## src/rtl/mem_access_unit_if.sv

```systemverilog
// Data-bus interface between the memory-access stage (master) and the data memory (slave).
interface mem_access_unit_if;
    localparam int unsigned DATA_W = 32;
    localparam int unsigned SEL_W  = 4;

    logic              bus_request;
    logic              bus_write_enable;
    logic [DATA_W-1:0] bus_address;
    logic [SEL_W-1:0]  bus_byte_select;
    logic [DATA_W-1:0] bus_write_data;
    logic [DATA_W-1:0] bus_read_data;
    logic              bus_acknowledge;

    modport master (
        output bus_request,
        output bus_write_enable,
        output bus_address,
        output bus_byte_select,
        output bus_write_data,
        input  bus_read_data,
        input  bus_acknowledge
    );

    modport slave (
        input  bus_request,
        input  bus_write_enable,
        input  bus_address,
        input  bus_byte_select,
        input  bus_write_data,
        output bus_read_data,
        output bus_acknowledge
    );
endinterface

```

## src/rtl/mem_access_unit.sv

```systemverilog
// Memory-access stage of the pipelined MIPS core; also acts as the MEM/WB latch.
// Runs loads/stores over a request/acknowledge data bus and stalls upstream until done.
// Optional feature macro: MEM_ALIGN_CHECK_EN (misaligned half/word accesses raise
// address_error instead of going to the bus).
module mem_access_unit (
    input  logic        clock,
    input  logic        reset,
    input  logic        mem_register_write_enable,
    input  logic [4:0]  mem_register_write_address,
    input  logic [31:0] mem_register_write_data,
    input  logic [3:0]  mem_operation,
    input  logic [31:0] mem_store_data,
    mem_access_unit_if.master bus,
    output logic        stall_request,
    output logic        address_error,
    output logic        wb_register_write_enable,
    output logic [4:0]  wb_register_write_address,
    output logic [31:0] wb_register_write_data
);

    localparam int unsigned DATA_W = 32;
    localparam int unsigned REG_AW = 5;
    localparam int unsigned OP_W   = 4;
    localparam int unsigned SEL_W  = 4;

    localparam logic [OP_W-1:0] OP_NONE = 4'd0;
    localparam logic [OP_W-1:0] OP_LB   = 4'd1;
    localparam logic [OP_W-1:0] OP_LBU  = 4'd2;
    localparam logic [OP_W-1:0] OP_LH   = 4'd3;
    localparam logic [OP_W-1:0] OP_LHU  = 4'd4;
    localparam logic [OP_W-1:0] OP_LW   = 4'd5;
    localparam logic [OP_W-1:0] OP_SB   = 4'd6;
    localparam logic [OP_W-1:0] OP_SH   = 4'd7;
    localparam logic [OP_W-1:0] OP_SW   = 4'd8;

    localparam logic [1:0] SZ_BYTE = 2'd0;
    localparam logic [1:0] SZ_HALF = 2'd1;
    localparam logic [1:0] SZ_WORD = 2'd2;

    localparam logic [0:0] ST_IDLE     = 1'b0;
    localparam logic [0:0] ST_WAIT_ACK = 1'b1;

    logic [0:0]        state_q, state_d;
    logic              req_q, req_d;
    logic              bwe_q, bwe_d;
    logic [DATA_W-1:0] baddr_q, baddr_d;
    logic [SEL_W-1:0]  bsel_q, bsel_d;
    logic [DATA_W-1:0] bwdata_q, bwdata_d;
    logic [OP_W-1:0]   op_q, op_d;
    logic [1:0]        lane_q, lane_d;
    logic              aerr_q, aerr_d;
    logic              wbwe_q, wbwe_d;
    logic [REG_AW-1:0] wbaddr_q, wbaddr_d;
    logic [DATA_W-1:0] wbdata_q, wbdata_d;

    logic              is_load;
    logic              is_store;
    logic [1:0]        size;
    logic [1:0]        lane;
    logic              misaligned;
    logic [SEL_W-1:0]  sel_c;
    logic [DATA_W-1:0] wdata_c;

    assign lane = mem_register_write_data[1:0];

    // Select and extend the addressed lane(s) of a load response.
    function automatic logic [DATA_W-1:0] extract_load(
        input logic [OP_W-1:0]   op,
        input logic [1:0]        ln,
        input logic [DATA_W-1:0] rdata
    );
        logic [7:0]  b;
        logic [15:0] h;
        case (ln)
            2'd0:    b = rdata[7:0];
            2'd1:    b = rdata[15:8];
            2'd2:    b = rdata[23:16];
            default: b = rdata[31:24];
        endcase
        h = ln[1] ? rdata[31:16] : rdata[15:0];
        case (op)
            OP_LB:   extract_load = {{24{b[7]}}, b};
            OP_LBU:  extract_load = {24'h000000, b};
            OP_LH:   extract_load = {{16{h[15]}}, h};
            OP_LHU:  extract_load = {16'h0000, h};
            default: extract_load = rdata;
        endcase
    endfunction

    // Decode operation class and access size; 9-15 fall into NONE.
    always_comb begin
        is_load  = 1'b0;
        is_store = 1'b0;
        size     = SZ_WORD;
        case (mem_operation)
            OP_LB, OP_LBU: begin is_load  = 1'b1; size = SZ_BYTE; end
            OP_LH, OP_LHU: begin is_load  = 1'b1; size = SZ_HALF; end
            OP_LW:         begin is_load  = 1'b1; size = SZ_WORD; end
            OP_SB:         begin is_store = 1'b1; size = SZ_BYTE; end
            OP_SH:         begin is_store = 1'b1; size = SZ_HALF; end
            OP_SW:         begin is_store = 1'b1; size = SZ_WORD; end
            default:       begin is_load  = 1'b0; is_store = 1'b0; end
        endcase
    end

`ifdef MEM_ALIGN_CHECK_EN
    // Half accesses need addr[0]=0, word accesses need addr[1:0]=0.
    assign misaligned = (is_load || is_store) &&
                        (((size == SZ_HALF) && lane[0]) ||
                         ((size == SZ_WORD) && (lane != 2'b00)));
`else
    // Low address bits below the access size are simply ignored.
    assign misaligned = 1'b0;
`endif

    // Little-endian lane enables and replicated store data.
    always_comb begin
        sel_c   = 4'b1111;
        wdata_c = mem_store_data;
        case (size)
            SZ_BYTE: begin
                sel_c   = SEL_W'(4'b0001 << lane);
                wdata_c = {4{mem_store_data[7:0]}};
            end
            SZ_HALF: begin
                sel_c   = lane[1] ? 4'b1100 : 4'b0011;
                wdata_c = {2{mem_store_data[15:0]}};
            end
            default: begin
                sel_c   = 4'b1111;
                wdata_c = mem_store_data;
            end
        endcase
    end

    // Next-state, next-output and stall logic.
    always_comb begin
        state_d       = state_q;
        req_d         = req_q;
        bwe_d         = bwe_q;
        baddr_d       = baddr_q;
        bsel_d        = bsel_q;
        bwdata_d      = bwdata_q;
        op_d          = op_q;
        lane_d        = lane_q;
        aerr_d        = 1'b0;
        wbwe_d        = wbwe_q;
        wbaddr_d      = wbaddr_q;
        wbdata_d      = wbdata_q;
        stall_request = 1'b0;

        case (state_q)
            ST_IDLE: begin
                if (is_load || is_store) begin
                    if (misaligned) begin
                        aerr_d = 1'b1;
                        wbwe_d = 1'b0;
                    end else begin
                        stall_request = 1'b1;
                        state_d       = ST_WAIT_ACK;
                        req_d         = 1'b1;
                        bwe_d         = is_store;
                        baddr_d       = {mem_register_write_data[31:2], 2'b00};
                        bsel_d        = sel_c;
                        bwdata_d      = wdata_c;
                        op_d          = mem_operation;
                        lane_d        = lane;
                        wbwe_d        = 1'b0;
                    end
                end else begin
                    wbwe_d   = mem_register_write_enable;
                    wbaddr_d = mem_register_write_address;
                    wbdata_d = mem_register_write_data;
                end
            end
            ST_WAIT_ACK: begin
                wbwe_d = 1'b0;
                if (bus.bus_acknowledge) begin
                    state_d = ST_IDLE;
                    req_d   = 1'b0;
                    if ((op_q >= OP_LB) && (op_q <= OP_LW)) begin
                        wbwe_d   = 1'b1;
                        wbaddr_d = mem_register_write_address;
                        wbdata_d = extract_load(op_q, lane_q, bus.bus_read_data);
                    end
                end else begin
                    stall_request = 1'b1;
                end
            end
            default: begin
                state_d = ST_IDLE;
                req_d   = 1'b0;
            end
        endcase
    end

    // State and registered outputs; reset abandons any access in flight.
    always_ff @(posedge clock or negedge reset) begin
        if (!reset) begin
            state_q  <= ST_IDLE;
            req_q    <= 1'b0;
            bwe_q    <= 1'b0;
            baddr_q  <= '0;
            bsel_q   <= '0;
            bwdata_q <= '0;
            op_q     <= OP_NONE;
            lane_q   <= 2'b00;
            aerr_q   <= 1'b0;
            wbwe_q   <= 1'b0;
            wbaddr_q <= '0;
            wbdata_q <= '0;
        end else begin
            state_q  <= state_d;
            req_q    <= req_d;
            bwe_q    <= bwe_d;
            baddr_q  <= baddr_d;
            bsel_q   <= bsel_d;
            bwdata_q <= bwdata_d;
            op_q     <= op_d;
            lane_q   <= lane_d;
            aerr_q   <= aerr_d;
            wbwe_q   <= wbwe_d;
            wbaddr_q <= wbaddr_d;
            wbdata_q <= wbdata_d;
        end
    end

    assign bus.bus_request          = req_q;
    assign bus.bus_write_enable     = bwe_q;
    assign bus.bus_address          = baddr_q;
    assign bus.bus_byte_select      = bsel_q;
    assign bus.bus_write_data       = bwdata_q;
    assign address_error            = aerr_q;
    assign wb_register_write_enable = wbwe_q;
    assign wb_register_write_address = wbaddr_q;
    assign wb_register_write_data   = wbdata_q;

endmodule

```

## src/flat_wrapper.sv

```systemverilog
// flat-port wrapper written by rule: the top's interface ports become plain ports
module mem_access_unit_flat 
  (clock, reset, mem_register_write_enable, mem_register_write_address, mem_register_write_data, mem_operation, mem_store_data, stall_request, address_error, wb_register_write_enable, wb_register_write_address, wb_register_write_data, bus_bus_request, bus_bus_write_enable, bus_bus_address, bus_bus_byte_select, bus_bus_write_data, bus_bus_read_data, bus_bus_acknowledge);
  mem_access_unit_if bus_i ();
  input  logic clock;
  input  logic reset;
  input  logic mem_register_write_enable;
  input  logic [4:0] mem_register_write_address;
  input  logic [31:0] mem_register_write_data;
  input  logic [3:0] mem_operation;
  input  logic [31:0] mem_store_data;
  output logic stall_request;
  output logic address_error;
  output logic wb_register_write_enable;
  output logic [4:0] wb_register_write_address;
  output logic [31:0] wb_register_write_data;
  output wire logic [$bits(bus_i.bus_request)-1:0] bus_bus_request;
  output wire logic [$bits(bus_i.bus_write_enable)-1:0] bus_bus_write_enable;
  output wire logic [$bits(bus_i.bus_address)-1:0] bus_bus_address;
  output wire logic [$bits(bus_i.bus_byte_select)-1:0] bus_bus_byte_select;
  output wire logic [$bits(bus_i.bus_write_data)-1:0] bus_bus_write_data;
  input wire logic [$bits(bus_i.bus_read_data)-1:0] bus_bus_read_data;
  input wire logic [$bits(bus_i.bus_acknowledge)-1:0] bus_bus_acknowledge;
  assign bus_bus_request = bus_i.bus_request;
  assign bus_bus_write_enable = bus_i.bus_write_enable;
  assign bus_bus_address = bus_i.bus_address;
  assign bus_bus_byte_select = bus_i.bus_byte_select;
  assign bus_bus_write_data = bus_i.bus_write_data;
  assign bus_i.bus_read_data = bus_bus_read_data;
  assign bus_i.bus_acknowledge = bus_bus_acknowledge;
  mem_access_unit u_core (.clock(clock), .reset(reset), .mem_register_write_enable(mem_register_write_enable), .mem_register_write_address(mem_register_write_address), .mem_register_write_data(mem_register_write_data), .mem_operation(mem_operation), .mem_store_data(mem_store_data), .bus(bus_i), .stall_request(stall_request), .address_error(address_error), .wb_register_write_enable(wb_register_write_enable), .wb_register_write_address(wb_register_write_address), .wb_register_write_data(wb_register_write_data));
endmodule
```

## config.mk

```make
export PLATFORM = asap7
export DESIGN_NAME = mem_access_unit_flat
export DESIGN_NICKNAME = d
export VERILOG_FILES = /design/src/rtl/mem_access_unit_if.sv /design/src/rtl/mem_access_unit.sv /design/src/flat_wrapper.sv
export SDC_FILE = /design/constraint.sdc
export NUM_CORES = 1
export LEC_CHECK = 0
export BUFFER_PORTS_ARGS = -buffer_cell BUFx4_ASAP7_75t_R
export CAP_MARGIN = 10
export CORE_ASPECT_RATIO = 1.75
export CORE_UTILIZATION = 58
export CORNER = TC
export DETAILED_ROUTE_END_ITERATION = 12
export GPL_TIMING_DRIVEN = 1
export PLACE_DENSITY = 0.95
export SYNTH_ARGS = -nofsm -noshare
export SYNTH_HDL_FRONTEND = slang
export SYNTH_SLANG_ARGS = --single-unit
```

## constraint.sdc

```tcl
# times in ps, capacitances in fF
create_clock -name clock -period 557 [get_ports clock]
set_input_delay 27.85 -clock clock [delete_from_list [all_inputs] [get_ports clock]]
set_output_delay 27.85 -clock clock [all_outputs]
set_load 10 [all_outputs]
```

==> flow_summary.json, run 1 <==
{
  "worstSetupEndpointType": "register",
  "synthesis.area_per_instance_sq_um": 0.137,
  "synth.yosys.warnings": 1,
  "crit_path_start_kind": "register",
  "netlist_top_cells_count": "AO21x1_ASAP7_75t_R, INVx1_ASAP7_75t_R, DFFASRHQNx1_ASAP7_75t_R, AND2x2_ASAP7_75t_R, AND3x1_ASAP7_75t_R",
  "first_global_vias": 8267,
  "synth_seq_cells": 113,
  "slew-limit-headroom": 0.199,
  "global_route_wire_length_before_repair_mm": 4.37,
  "maxSlewViolCount": 0,
  "cts_tree": "done",
  "post_drt_via_cell_ratio": 7.07,
  "combinational_power_share": 0.572,
  "finalSetupTns_ps": 0,
  "finalHoldViolations": 0,
  "initial_utilization": 0.593,
  "synth-async-reset-ratio": 1.00,
  "synthesis.instances": 702,
  "netSwitchingFraction": 0.460,
  "skew_ps": 4.43,
  "seq_power_share": 0.259,
  "clockPowerShare": 0.170,
  "synth_area_leader_cell": "DFFASRHQNx1_ASAP7_75t_R",
  "fmaxAchievable_mhz": 2600,
  "antenna_left": 0,
  "cts_made_buffers": 17,
  "yosys.cell_count.top_type": "AO21x1_ASAP7_75t_R",
  "crit_required_ps": 618,
  "clk_pin_slew_worst_paths_ps": 14,
  "vias": 8778,
  "first_pass_iters": 4,
  "finalWorstPathRequiredPeriod_ps": 384,
  "yosysTopAreaCellShare": 0.446,
  "final_net_count": 1215,
  "drive_gt1_frac": 0.440,
  "die-height_microns": 19.0,
  "setup_viol_count_final": 0,
  "detail_route.wirelength_mm": 2.91,
  "global_route.overflow_total": 0,
  "worst_ir_drop_vdd_mv": 6.57,
  "cts-htree-levels": 4,
  "run_status": "finished clean",
  "final.hold.worst_slack_ps": 2.79,
  "clock_tree.root_cell": "BUFx4_ASAP7_75t_R",
  "globalRouteTotalUtil": 0.157,
  "worstPathMaxFanout": 18,
  "syn_to_final_growth_pct": 40.4,
  "wire_per_inst_microns": 2.34,
  "leakagePower_nw": 97.4,
  "floorplan.die_area_sq_um": 223,
  "hold_path_class": "in2reg",
  "boundaryPins": 219,
  "max_cap_violations": 0,
  "worst-endpoint-arrival_ps": 445,
  "floorplan.rows": 62,
  "synth_cell_types": 40,
  "synthFlopType": "DFFASRHQNx1_ASAP7_75t_R",
  "pwr_density_cell_nw_per_um2": 11700,
  "clk-insertion-delay-late_ps": 83,
  "grt_setup_unrepaired": "no",
  "cts.sink_count": 113,
  "crit_type": "reg2reg",
  "synthesis.area_sq_um": 96.0,
  "power.switching_uw": 725,
  "routabilityCongestion": 0.603,
  "area_inside_the_core_boundary_sq_um": 162,
  "numPortBuffers": 215,
  "largest_net_degree_at_the_start_of_global_routing": 81,
  "max-clock-path-buffers": 2,
  "route.detailed.drc": 0,
  "fp.dieW_microns": 11.7,
  "ys_seq_area_frac": 0.446,
  "post_synth_main_area_contributors": "DFFASRHQNx1_ASAP7_75t_R, AO21x1_ASAP7_75t_R, INVx1_ASAP7_75t_R",
  "post-dp-hpwl_mm": 1.95,
  "measured_slew_at_the_worst_slew_check_pin_ps": 256,
  "internal_power_uw": 849,
  "n_antenna_cell": 0,
  "final.period_utilization": 0.689,
  "detailedRoute.firstIterationViolations": 249
}
## power by group through the flow
| stage | clock (mW) | sequential [mW] | combinational (mW) |
|---|---|---|---|
| global placement | 0 | 0.407 | 0.865 |
| finish | 0.267 | 0.408 | 0.900 |
| CTS | 0.265 | 0.405 | 0.891 |
| detailed placement | 0 | 0.409 | 0.871 |
| floorplan | 0 | 0.392 | 0.680 |
| global route | 0.275 | 0.411 | 0.921 |
## cell families (layout without fill, tap and decap cells)
group / count (synthesis) / in the layout / synth area share
xor gates and xnor gates: 3 / 3 / 0.00516
buffers and inverters: 177 / 478 / 0.108
AOI/OAI and AO/OA: 255 / 255 / 0.297
DFF: 113 / 113 / 0.446
and+or+nand+nor: 152 / 152 / 0.142
other: 2 / 116 / 0.000911
## routing by layer
layer	GRT usage	vias up	wire, microns
M2	0.278	4602	727
M4	0.0552	179	376
M3	0.351	911	1580
M7	0.00227	-	4
M6	0	2	6
M1	-	3080	-
M5	0.0770	4	217
## cells in the final DEF (no fill, tap or decap), types with 3 or more instances in the layout
cell type                  n
BUFx3_ASAP7_75t_R          8
INVx1_ASAP7_75t_R        118
AND3x1_ASAP7_75t_R        46
AO22x2_ASAP7_75t_R         3
NOR2x1_ASAP7_75t_R         3
BUFx4_ASAP7_75t_R        216
NAND2x1_ASAP7_75t_R       25
BUFx2_ASAP7_75t_R        108
AO32x1_ASAP7_75t_R         6
OR2x2_ASAP7_75t_R          3
OA21x2_ASAP7_75t_R        30
AO221x1_ASAP7_75t_R       19
AOI21x1_ASAP7_75t_R        5
AND2x2_ASAP7_75t_R        46
OAI22x1_ASAP7_75t_R        6
AO22x1_ASAP7_75t_R         5
TIELOx1_ASAP7_75t_R        3
OR3x1_ASAP7_75t_R         21
OA211x2_ASAP7_75t_R       31
INVx4_ASAP7_75t_R          3
TIEHIx1_ASAP7_75t_R      113
DFFASRHQNx1_ASAP7_75t_R  113
OA31x2_ASAP7_75t_R        11
OAI21x1_ASAP7_75t_R        9
BUFx10_ASAP7_75t_R        18
AOI211x1_ASAP7_75t_R       6
AO21x1_ASAP7_75t_R       120
## final cells by class
type | instances | area (sq um)
clock buffer | 23 | 4.27
clock inverter | 7 | 0.612
fill | 652 | 27.1
inverter | 119 | 5.22
multi-input combinational | 410 | 42.7
sequential | 113 | 42.8
tap | 124 | 3.62
tie | 116 | 5.07
timing repair buffer | 329 | 30.4
## repair_timing
item / 4_1_cts / 5_1_grt
hold buffers: 99 / 7
resized for setup: 0 / 0
hold endpoints to repair: 165 / 7
setup buffers: 0 / 0
## path summary, 6_finish.rpt
check                                                               end                                     from  slack [ps]  depth (start not counted)
min in group asynchronous     u_core.bus.bus_write_data[14]$_DFFE_PN0P_                                    reset           4                          4
max reg2reg                u_core.wb_register_write_data[0]$_DFFE_PN0P_               u_core.op_q[2]$_DFFE_PN0P_         173                          6
min reg2reg                     u_core.bus.bus_write_enable$_DFFE_PN0P_  u_core.bus.bus_write_enable$_DFFE_PN0P_          57                          1
max                        u_core.wb_register_write_data[0]$_DFFE_PN0P_               u_core.op_q[2]$_DFFE_PN0P_         173                          6
min                        u_core.wb_register_write_data[0]$_DFFE_PN0P_                     bus_bus_read_data[0]           3                          4
max in group asynchronous     u_core.bus.bus_write_data[31]$_DFFE_PN0P_                                    reset         413                          5
## flip-flops by register name (all words and copies together) (netlist names)
| signal | flops |
|---|---|
| u_core.bus.bus_write_data | 32 |
| u_core.wb_register_write_data | 32 |
| u_core.bus.bus_address | 30 |
| u_core.wb_register_write_address | 5 |
| u_core.bus.bus_byte_select | 4 |
| u_core.op_q | 4 |
| u_core.lane_q | 2 |
| u_core.bus.bus_request | 1 |
| u_core.bus.bus_write_enable | 1 |
| u_core.state_q | 1 |
| u_core.wb_register_write_enable | 1 |
## critical path: stages (launching register included)
cell,delay (ps)
DFFASRHQNx1_ASAP7_75t_R,96
NAND3x1_ASAP7_75t_R,39
AND5x2_ASAP7_75t_R,48
AO21x1_ASAP7_75t_R,89
BUFx3_ASAP7_75t_R,53
OAI21x1_ASAP7_75t_R,17
OAI22x1_ASAP7_75t_R,18
## per-stage QoR
stage | instances | setup slack (ps) | utilization | cell area (sq um) | total power [mW]
floorplan | 816 | 268 | - | 101 | 1.07
global placement | 1105 | 180 | 0.755 | 122 | 1.27
detailed placement | 1105 | 176 | 0.755 | 122 | 1.28
CTS | 1234 | 176 | 0.829 | 134 | 1.56
global route | 1241 | 163 | 0.833 | 135 | 1.61
finish | 1241 | 173 | 0.833 | 135 | 1.57
No activity file was read; power rests on OpenSTA's default activity.
==> run 2, diff against run 1 <==
CORE_UTILIZATION = 48   (was 58)
PLACE_DENSITY = 0.87   (was 0.95)
clock period = 340 ps   (was 557 ps; I/O delays follow)
==> run 2 against run 1 <==
Against the previous run: setup slack got worse by 170 ps; routed wire length grew 7.0%; clock-buffer cell count up 2; maximum frequency is 15% higher.
==> flow_summary.json, run 2 (synthesis gave the netlist of run 1 again) <==
{
  "post_drt_via_cell_ratio": 6.87,
  "finalWorstPathRequiredPeriod_ps": 334,
  "fmaxAchievable_mhz": 3000,
  "boundaryPins": 219,
  "setup_viol_count_final": 0,
  "pwr_density_cell_nw_per_um2": 18500,
  "layout.cells.most_common": "BUFx4_ASAP7_75t_R",
  "wire_per_inst_microns": 2.30,
  "slew-limit-headroom": 0.540,
  "cts_tree": "done",
  "global_route.overflow_total": 0,
  "clk_pin_slew_worst_paths_ps": 13,
  "worstSetupEndpointType": "register",
  "floorplan.rows": 68,
  "max_cap_violations": 0,
  "fp.dieW_microns": 12.7,
  "initial_utilization": 0.491,
  "max-clock-path-buffers": 2,
  "measured_slew_at_the_worst_slew_check_pin_ps": 147,
  "global_route_wire_length_before_repair_mm": 4.67,
  "n_antenna_cell": 0,
  "cpLargestDelayFamily": "buffers and inverters",
  "globalRouteTotalUtil": 0.142,
  "crit_path_start_kind": "register",
  "grt_setup_unrepaired": "no",
  "mostFrequentLayoutCells": "BUFx4_ASAP7_75t_R, BUFx2_ASAP7_75t_R, AO21x1_ASAP7_75t_R",
  "first_global_vias": 8835,
  "crit_chain": "NAND3x1, AND5x2, AO21x1, BUFx3, OAI21x1, BUFx2, OAI22x1, BUFx2",
  "route.detailed.drc": 0,
  "hold_path_class": "in2reg",
  "run_status": "finished clean",
  "finalHoldViolations": 0,
  "crit_top_cell": "BUFx2_ASAP7_75t_R",
  "first_pass_iters": 4,
  "largest_net_degree_at_the_start_of_global_routing": 61,
  "worst-endpoint-arrival_ps": 397,
  "syn_to_final_growth_pct": 49.5,
  "routabilityCongestion": 0.619,
  "drive_gt1_frac": 0.487,
  "skew_ps": 4.30,
  "final.hold.worst_slack_ps": 4.19,
  "vias": 9305,
  "detail_route.wirelength_mm": 3.11,
  "final_net_count": 1314,
  "post-dp-hpwl_mm": 2.05,
  "finalSetupTns_ps": 0,
  "leakagePower_nw": 106,
  "clock_tree.root_cell": "BUFx4_ASAP7_75t_R",
  "worst-path-buf-inv": 3,
  "worst_ir_drop_vdd_mv": 10.7,
  "cts_made_buffers": 17,
  "antenna_left": 0,
  "crit_type": "reg2reg",
  "cts-htree-levels": 4,
  "clk-insertion-delay-late_ps": 82,
  "cpPeakStageDelay_ps": 82,
  "cts.sink_count": 113,
  "floorplan.die_area_sq_um": 263,
  "slowest_stage_cell_crit_path": "DFFASRHQNx1_ASAP7_75t_R",
  "maxSlewViolCount": 0,
  "die-height_microns": 20.7,
  "area_inside_the_core_boundary_sq_um": 195,
  "worstPathMaxFanout": 17,
  "final.period_utilization": 0.982,
  "numPortBuffers": 215,
  "detailedRoute.firstIterationViolations": 304,
  "crit_required_ps": 403
}
-- run 2: worst register-to-register path, stage delays in order, from the launching register on --
cell and delay [ps]:
DFFASRHQNx1_ASAP7_75t_R 82, NAND3x1_ASAP7_75t_R 33, AND5x2_ASAP7_75t_R 48, AO21x1_ASAP7_75t_R 22, BUFx3_ASAP7_75t_R 42, OAI21x1_ASAP7_75t_R 24, BUFx2_ASAP7_75t_R 25, OAI22x1_ASAP7_75t_R 16
BUFx2_ASAP7_75t_R 23
-- run 2: final timing paths --
path,start,to,slack [ps],cells past startpoint
setup / recovery,u_core.op_q[2]$_DFFE_PN0P_,u_core.wb_register_write_data[4]$_DFFE_PN0P_,6,8
hold / removal,mem_store_data[11],u_core.bus.bus_write_data[11]$_DFFE_PN0P_,4,4
setup reg to reg,u_core.op_q[2]$_DFFE_PN0P_,u_core.wb_register_write_data[4]$_DFFE_PN0P_,6,8
hold reg to reg,u_core.bus.bus_write_enable$_DFFE_PN0P_,u_core.bus.bus_write_enable$_DFFE_PN0P_,58,1
max in group asynchronous,reset,u_core.bus.bus_byte_select[3]$_DFFE_PN0P_,275,5
min in group asynchronous,reset,u_core.bus.bus_write_data[16]$_DFFE_PN0P_,13,5
-- run 2: what timing repair did --
item                                   in CTS  in global routing
setup endpoints to repair                   1                  3
resized for setup                           1                  2
hold buffers                              184                  5
cloned                                      1                  1
setup buffers                               1                  5
endpoints found under the hold margin     141                  5
-- run 2: cell type report --
type / count / area (sq um)
multi-input combinational: 410 / 42.8
sequential: 113 / 42.8
inverter: 119 / 5.22
clock buffer: 25 / 4.75
tie: 116 / 5.07
fill: 793 / 51.8
clock inverter: 7 / 0.525
tap: 136 / 3.97
timing repair buffer: 428 / 38.3
-- run 2: per-stage QoR --
step / setup WS [ps] / cell area [sq um] / total power [mW] / utilization / std cells
after detailed placement: 31.3 / 124 / 2.11 / 0.633 / 1125
final: 6.25 / 143 / 2.66 / 0.735 / 1354
after global placement: 36.8 / 124 / 2.10 / 0.633 / 1125
after floorplan: 50.7 / 101 / 1.76 / - / 816
after global routing: 0.426 / 143 / 2.72 / 0.735 / 1354
after CTS: 0.000500 / 142 / 2.63 / 0.729 / 1343
-- run 2: power breakdown --
| group | leakage (nW) | internal, mW | switching, mW |
|---|---|---|---|
| Combinational | 78.7 | 0.586 | 0.956 |
| Sequential | 20.1 | 0.578 | 0.0751 |
| Clock | 7.54 | 0.291 | 0.172 |
| Total | 106 | 1.46 | 1.20 |
-- run 2: metal layers --
metal	track usage	routed length, microns	part of all wire
M2	0.243	787	0.25
M3	0.319	1700	0.55
M4	0.0358	341	0.11
M5	0.0905	284	0.091
M6	0	0	0
M7	0	0	0
==> run 3, diff against run 2 <==
CORE_UTILIZATION = 54   (was 48)
PLACE_DENSITY = 0.92   (was 0.87)
clock period = 320 ps   (was 340 ps; I/O delays follow)
==> run 3 against run 2 <==
Against the previous run: global-route usage is 1.5 points higher; sequential share of layout area is 0.061 points lower; non-clock buffer count is 3 higher; register-to-register slack better by 5 ps; clock-buffer cell count is 2 lower; die area is 9.7% lower; highest routed layer unchanged.
==> flow_summary.json, run 3 (synthesis gave the netlist of run 1 again) <==
{
  "combinational_power_share": 0.579,
  "clockPowerShare": 0.177,
  "dp.cells": 1122,
  "worstPathMaxFanout": 16,
  "grt_setup_unrepaired": "no",
  "vias": 9269,
  "syn_to_final_growth_pct": 49.8,
  "internal_power_mw": 1.54,
  "global_route_wire_length_before_repair_mm": 4.69,
  "n_antenna_cell": 0,
  "worst-path-buf-inv": 4,
  "crit_top_cell": "BUFx2_ASAP7_75t_R",
  "cts.sink_count": 113,
  "total_power_mw": 2.83,
  "slew-limit-headroom": 0.459,
  "antenna_left": 0,
  "global_route.overflow_total": 0,
  "cts_tree": "done",
  "route.detailed.drc": 0,
  "maxSlewViolCount": 0,
  "cpPeakStageDelay_ps": 79,
  "final.period_utilization": 0.964,
  "pre_cts_slack_ps": 24.0,
  "clock_tree.root_cell": "BUFx4_ASAP7_75t_R",
  "crit_path_start_kind": "register",
  "hold_path_class": "in2reg",
  "die-height_microns": 19.6,
  "crit_chain": "INVx1, AND5x2, AO21x1, BUFx4f, OAI21x1, BUFx2, OAI22x1, BUFx2",
  "fmaxAchievable_mhz": 3240,
  "first_global_vias": 8886,
  "floorplan.die_area_sq_um": 237,
  "largest_net_degree_at_the_start_of_global_routing": 86,
  "worstSetupEndpointType": "register",
  "detailedRoute.firstIterationViolations": 277,
  "power.switching_mw": 1.29,
  "slowest_stage_cell_crit_path": "DFFASRHQNx1_ASAP7_75t_R",
  "detail_route.wirelength_mm": 3.11,
  "seq_power_share": 0.244,
  "finished_cell_area_sq_um": 144,
  "worst-endpoint-arrival_ps": 372,
  "drive_gt1_frac": 0.488,
  "pwr_density_cell_nw_per_um2": 19700,
  "final_net_count": 1317,
  "crit_type": "reg2reg",
  "area_inside_the_core_boundary_sq_um": 176,
  "layout.cells.most_common": "BUFx4_ASAP7_75t_R",
  "skew_ps": 5.33,
  "wire_per_inst_microns": 2.30,
  "max_cap_violations": 0,
  "initial_utilization": 0.544,
  "first_pass_iters": 5,
  "numPortBuffers": 215,
  "layout_setup_ws_ps": 11.5,
  "worst_ir_drop_vdd_mv": 10.1,
  "run_status": "finished clean",
  "max-clock-path-buffers": 2,
  "finish.cell_count_without_fillers": 1351,
  "cpLargestDelayFamily": "buffers and inverters",
  "clk-insertion-delay-late_ps": 84,
  "cts_made_buffers": 17,
  "finalWorstPathRequiredPeriod_ps": 309,
  "netSwitchingFraction": 0.455,
  "number_of_fill_cells": 653,
  "post_dp_cell_area_sq_um": 124,
  "leakagePower_nw": 107,
  "boundaryPins": 219,
  "finalSetupTns_ps": 0,
  "floorplan.rows": 65,
  "routabilityCongestion": 0.613,
  "clk_pin_slew_worst_paths_ps": 15,
  "cts-htree-levels": 4,
  "setup_viol_count_final": 0,
  "post-dp-hpwl_mm": 2.08,
  "post_drt_via_cell_ratio": 6.86,
  "measured_slew_at_the_worst_slew_check_pin_ps": 173,
  "finalHoldViolations": 0,
  "fp.dieW_microns": 12.1,
  "crit_required_ps": 383,
  "mostFrequentLayoutCells": "BUFx4_ASAP7_75t_R, BUFx2_ASAP7_75t_R, AO21x1_ASAP7_75t_R",
  "globalRouteTotalUtil": 0.157
}
## run 3: cell count changes in the layout (fill, tap and decap cells not counted), sizes merged
cell  delta
BUF      +1
INV      +2
## run 3: final cells by class
cell class / instances / area, sq um / share of cell area
sequential: 113 / 42.8 / 0.298
multi-input combinational: 410 / 42.8 / 0.298
timing repair buffer: 431 / 38.7 / 0.269
inverter: 119 / 5.22 / 0.0363
tie: 116 / 5.07 / 0.0353
clock buffer: 23 / 4.53 / 0.0315
tap: 130 / 3.79 / 0.0264
clock inverter: 9 / 0.816 / 0.00568
## run 3: path summary, 6_finish.rpt
path	start	cells after the start	endpoint	slack [ps]
max reg2reg	u_core.state_q$_DFF_PN0_	8	u_core.wb_register_write_data[3]$_DFFE_PN0P_	11
min reg2reg	u_core.bus.bus_byte_select[2]$_DFFE_PN0P_	1	u_core.bus.bus_byte_select[2]$_DFFE_PN0P_	58
max	u_core.state_q$_DFF_PN0_	8	u_core.wb_register_write_data[3]$_DFFE_PN0P_	11
min	mem_store_data[6]	4	u_core.bus.bus_write_data[22]$_DFFE_PN0P_	2
max in group asynchronous	reset	5	u_core.bus.bus_write_data[15]$_DFFE_PN0P_	243
min in group asynchronous	reset	5	u_core.bus.bus_byte_select[0]$_DFFE_PN0P_	7
## run 3: power by group through the flow
stage | Clock (mW) | Combinational, mW | Sequential, mW
2_1_floorplan | 0 | 1.18 | 0.682
3_3_place_gp | 0 | 1.54 | 0.694
3_5_place_dp | 0 | 1.55 | 0.698
4_1_cts | 0.497 | 1.61 | 0.689
5_1_grt | 0.511 | 1.68 | 0.699
6_report | 0.501 | 1.64 | 0.692
## run 3: what timing repair did
action,in CTS,in global routing
hold endpoints to repair,149,2
pin swaps,0,1
hold buffers,192,2
setup buffers,0,2
cloned,0,1
setup endpoints to repair,1,2
gates resized for setup,1,3
## run 3: stage by stage
| step | utilization | hold WS, ps |
|---|---|---|
| 2_1_floorplan | - | -5.16 |
| 3_3_place_gp | 0.702 | 36.3 |
| 3_5_place_dp | 0.702 | 35.9 |
| 4_1_cts | 0.812 | 0.0690 |
| 5_1_grt | 0.816 | 0.00105 |
| 6_report | 0.816 | 2.12 |
## run 3: metal layers
| metal | track usage | up-vias | wire [microns] |
|---|---|---|---|
| M3 | 0.366 | 968 | 1730 |
| M6 | 0 | 0 | 0 |
| M4 | 0.0430 | 193 | 392 |
| M2 | 0.276 | 4821 | 777 |
| M1 | - | 3287 | - |
| M5 | 0.0715 | 0 | 204 |
| M7 | 0 | - | 0 |
## run 3: worst register-to-register path, stage delays in order (launching register included)
cell                     delay, ps
DFFASRHQNx1_ASAP7_75t_R         79
INVx1_ASAP7_75t_R               25
AND5x2_ASAP7_75t_R              44
AO21x1_ASAP7_75t_R              27
BUFx4f_ASAP7_75t_R              37
OAI21x1_ASAP7_75t_R             19
BUFx2_ASAP7_75t_R               24
OAI22x1_ASAP7_75t_R             13
BUFx2_ASAP7_75t_R               22
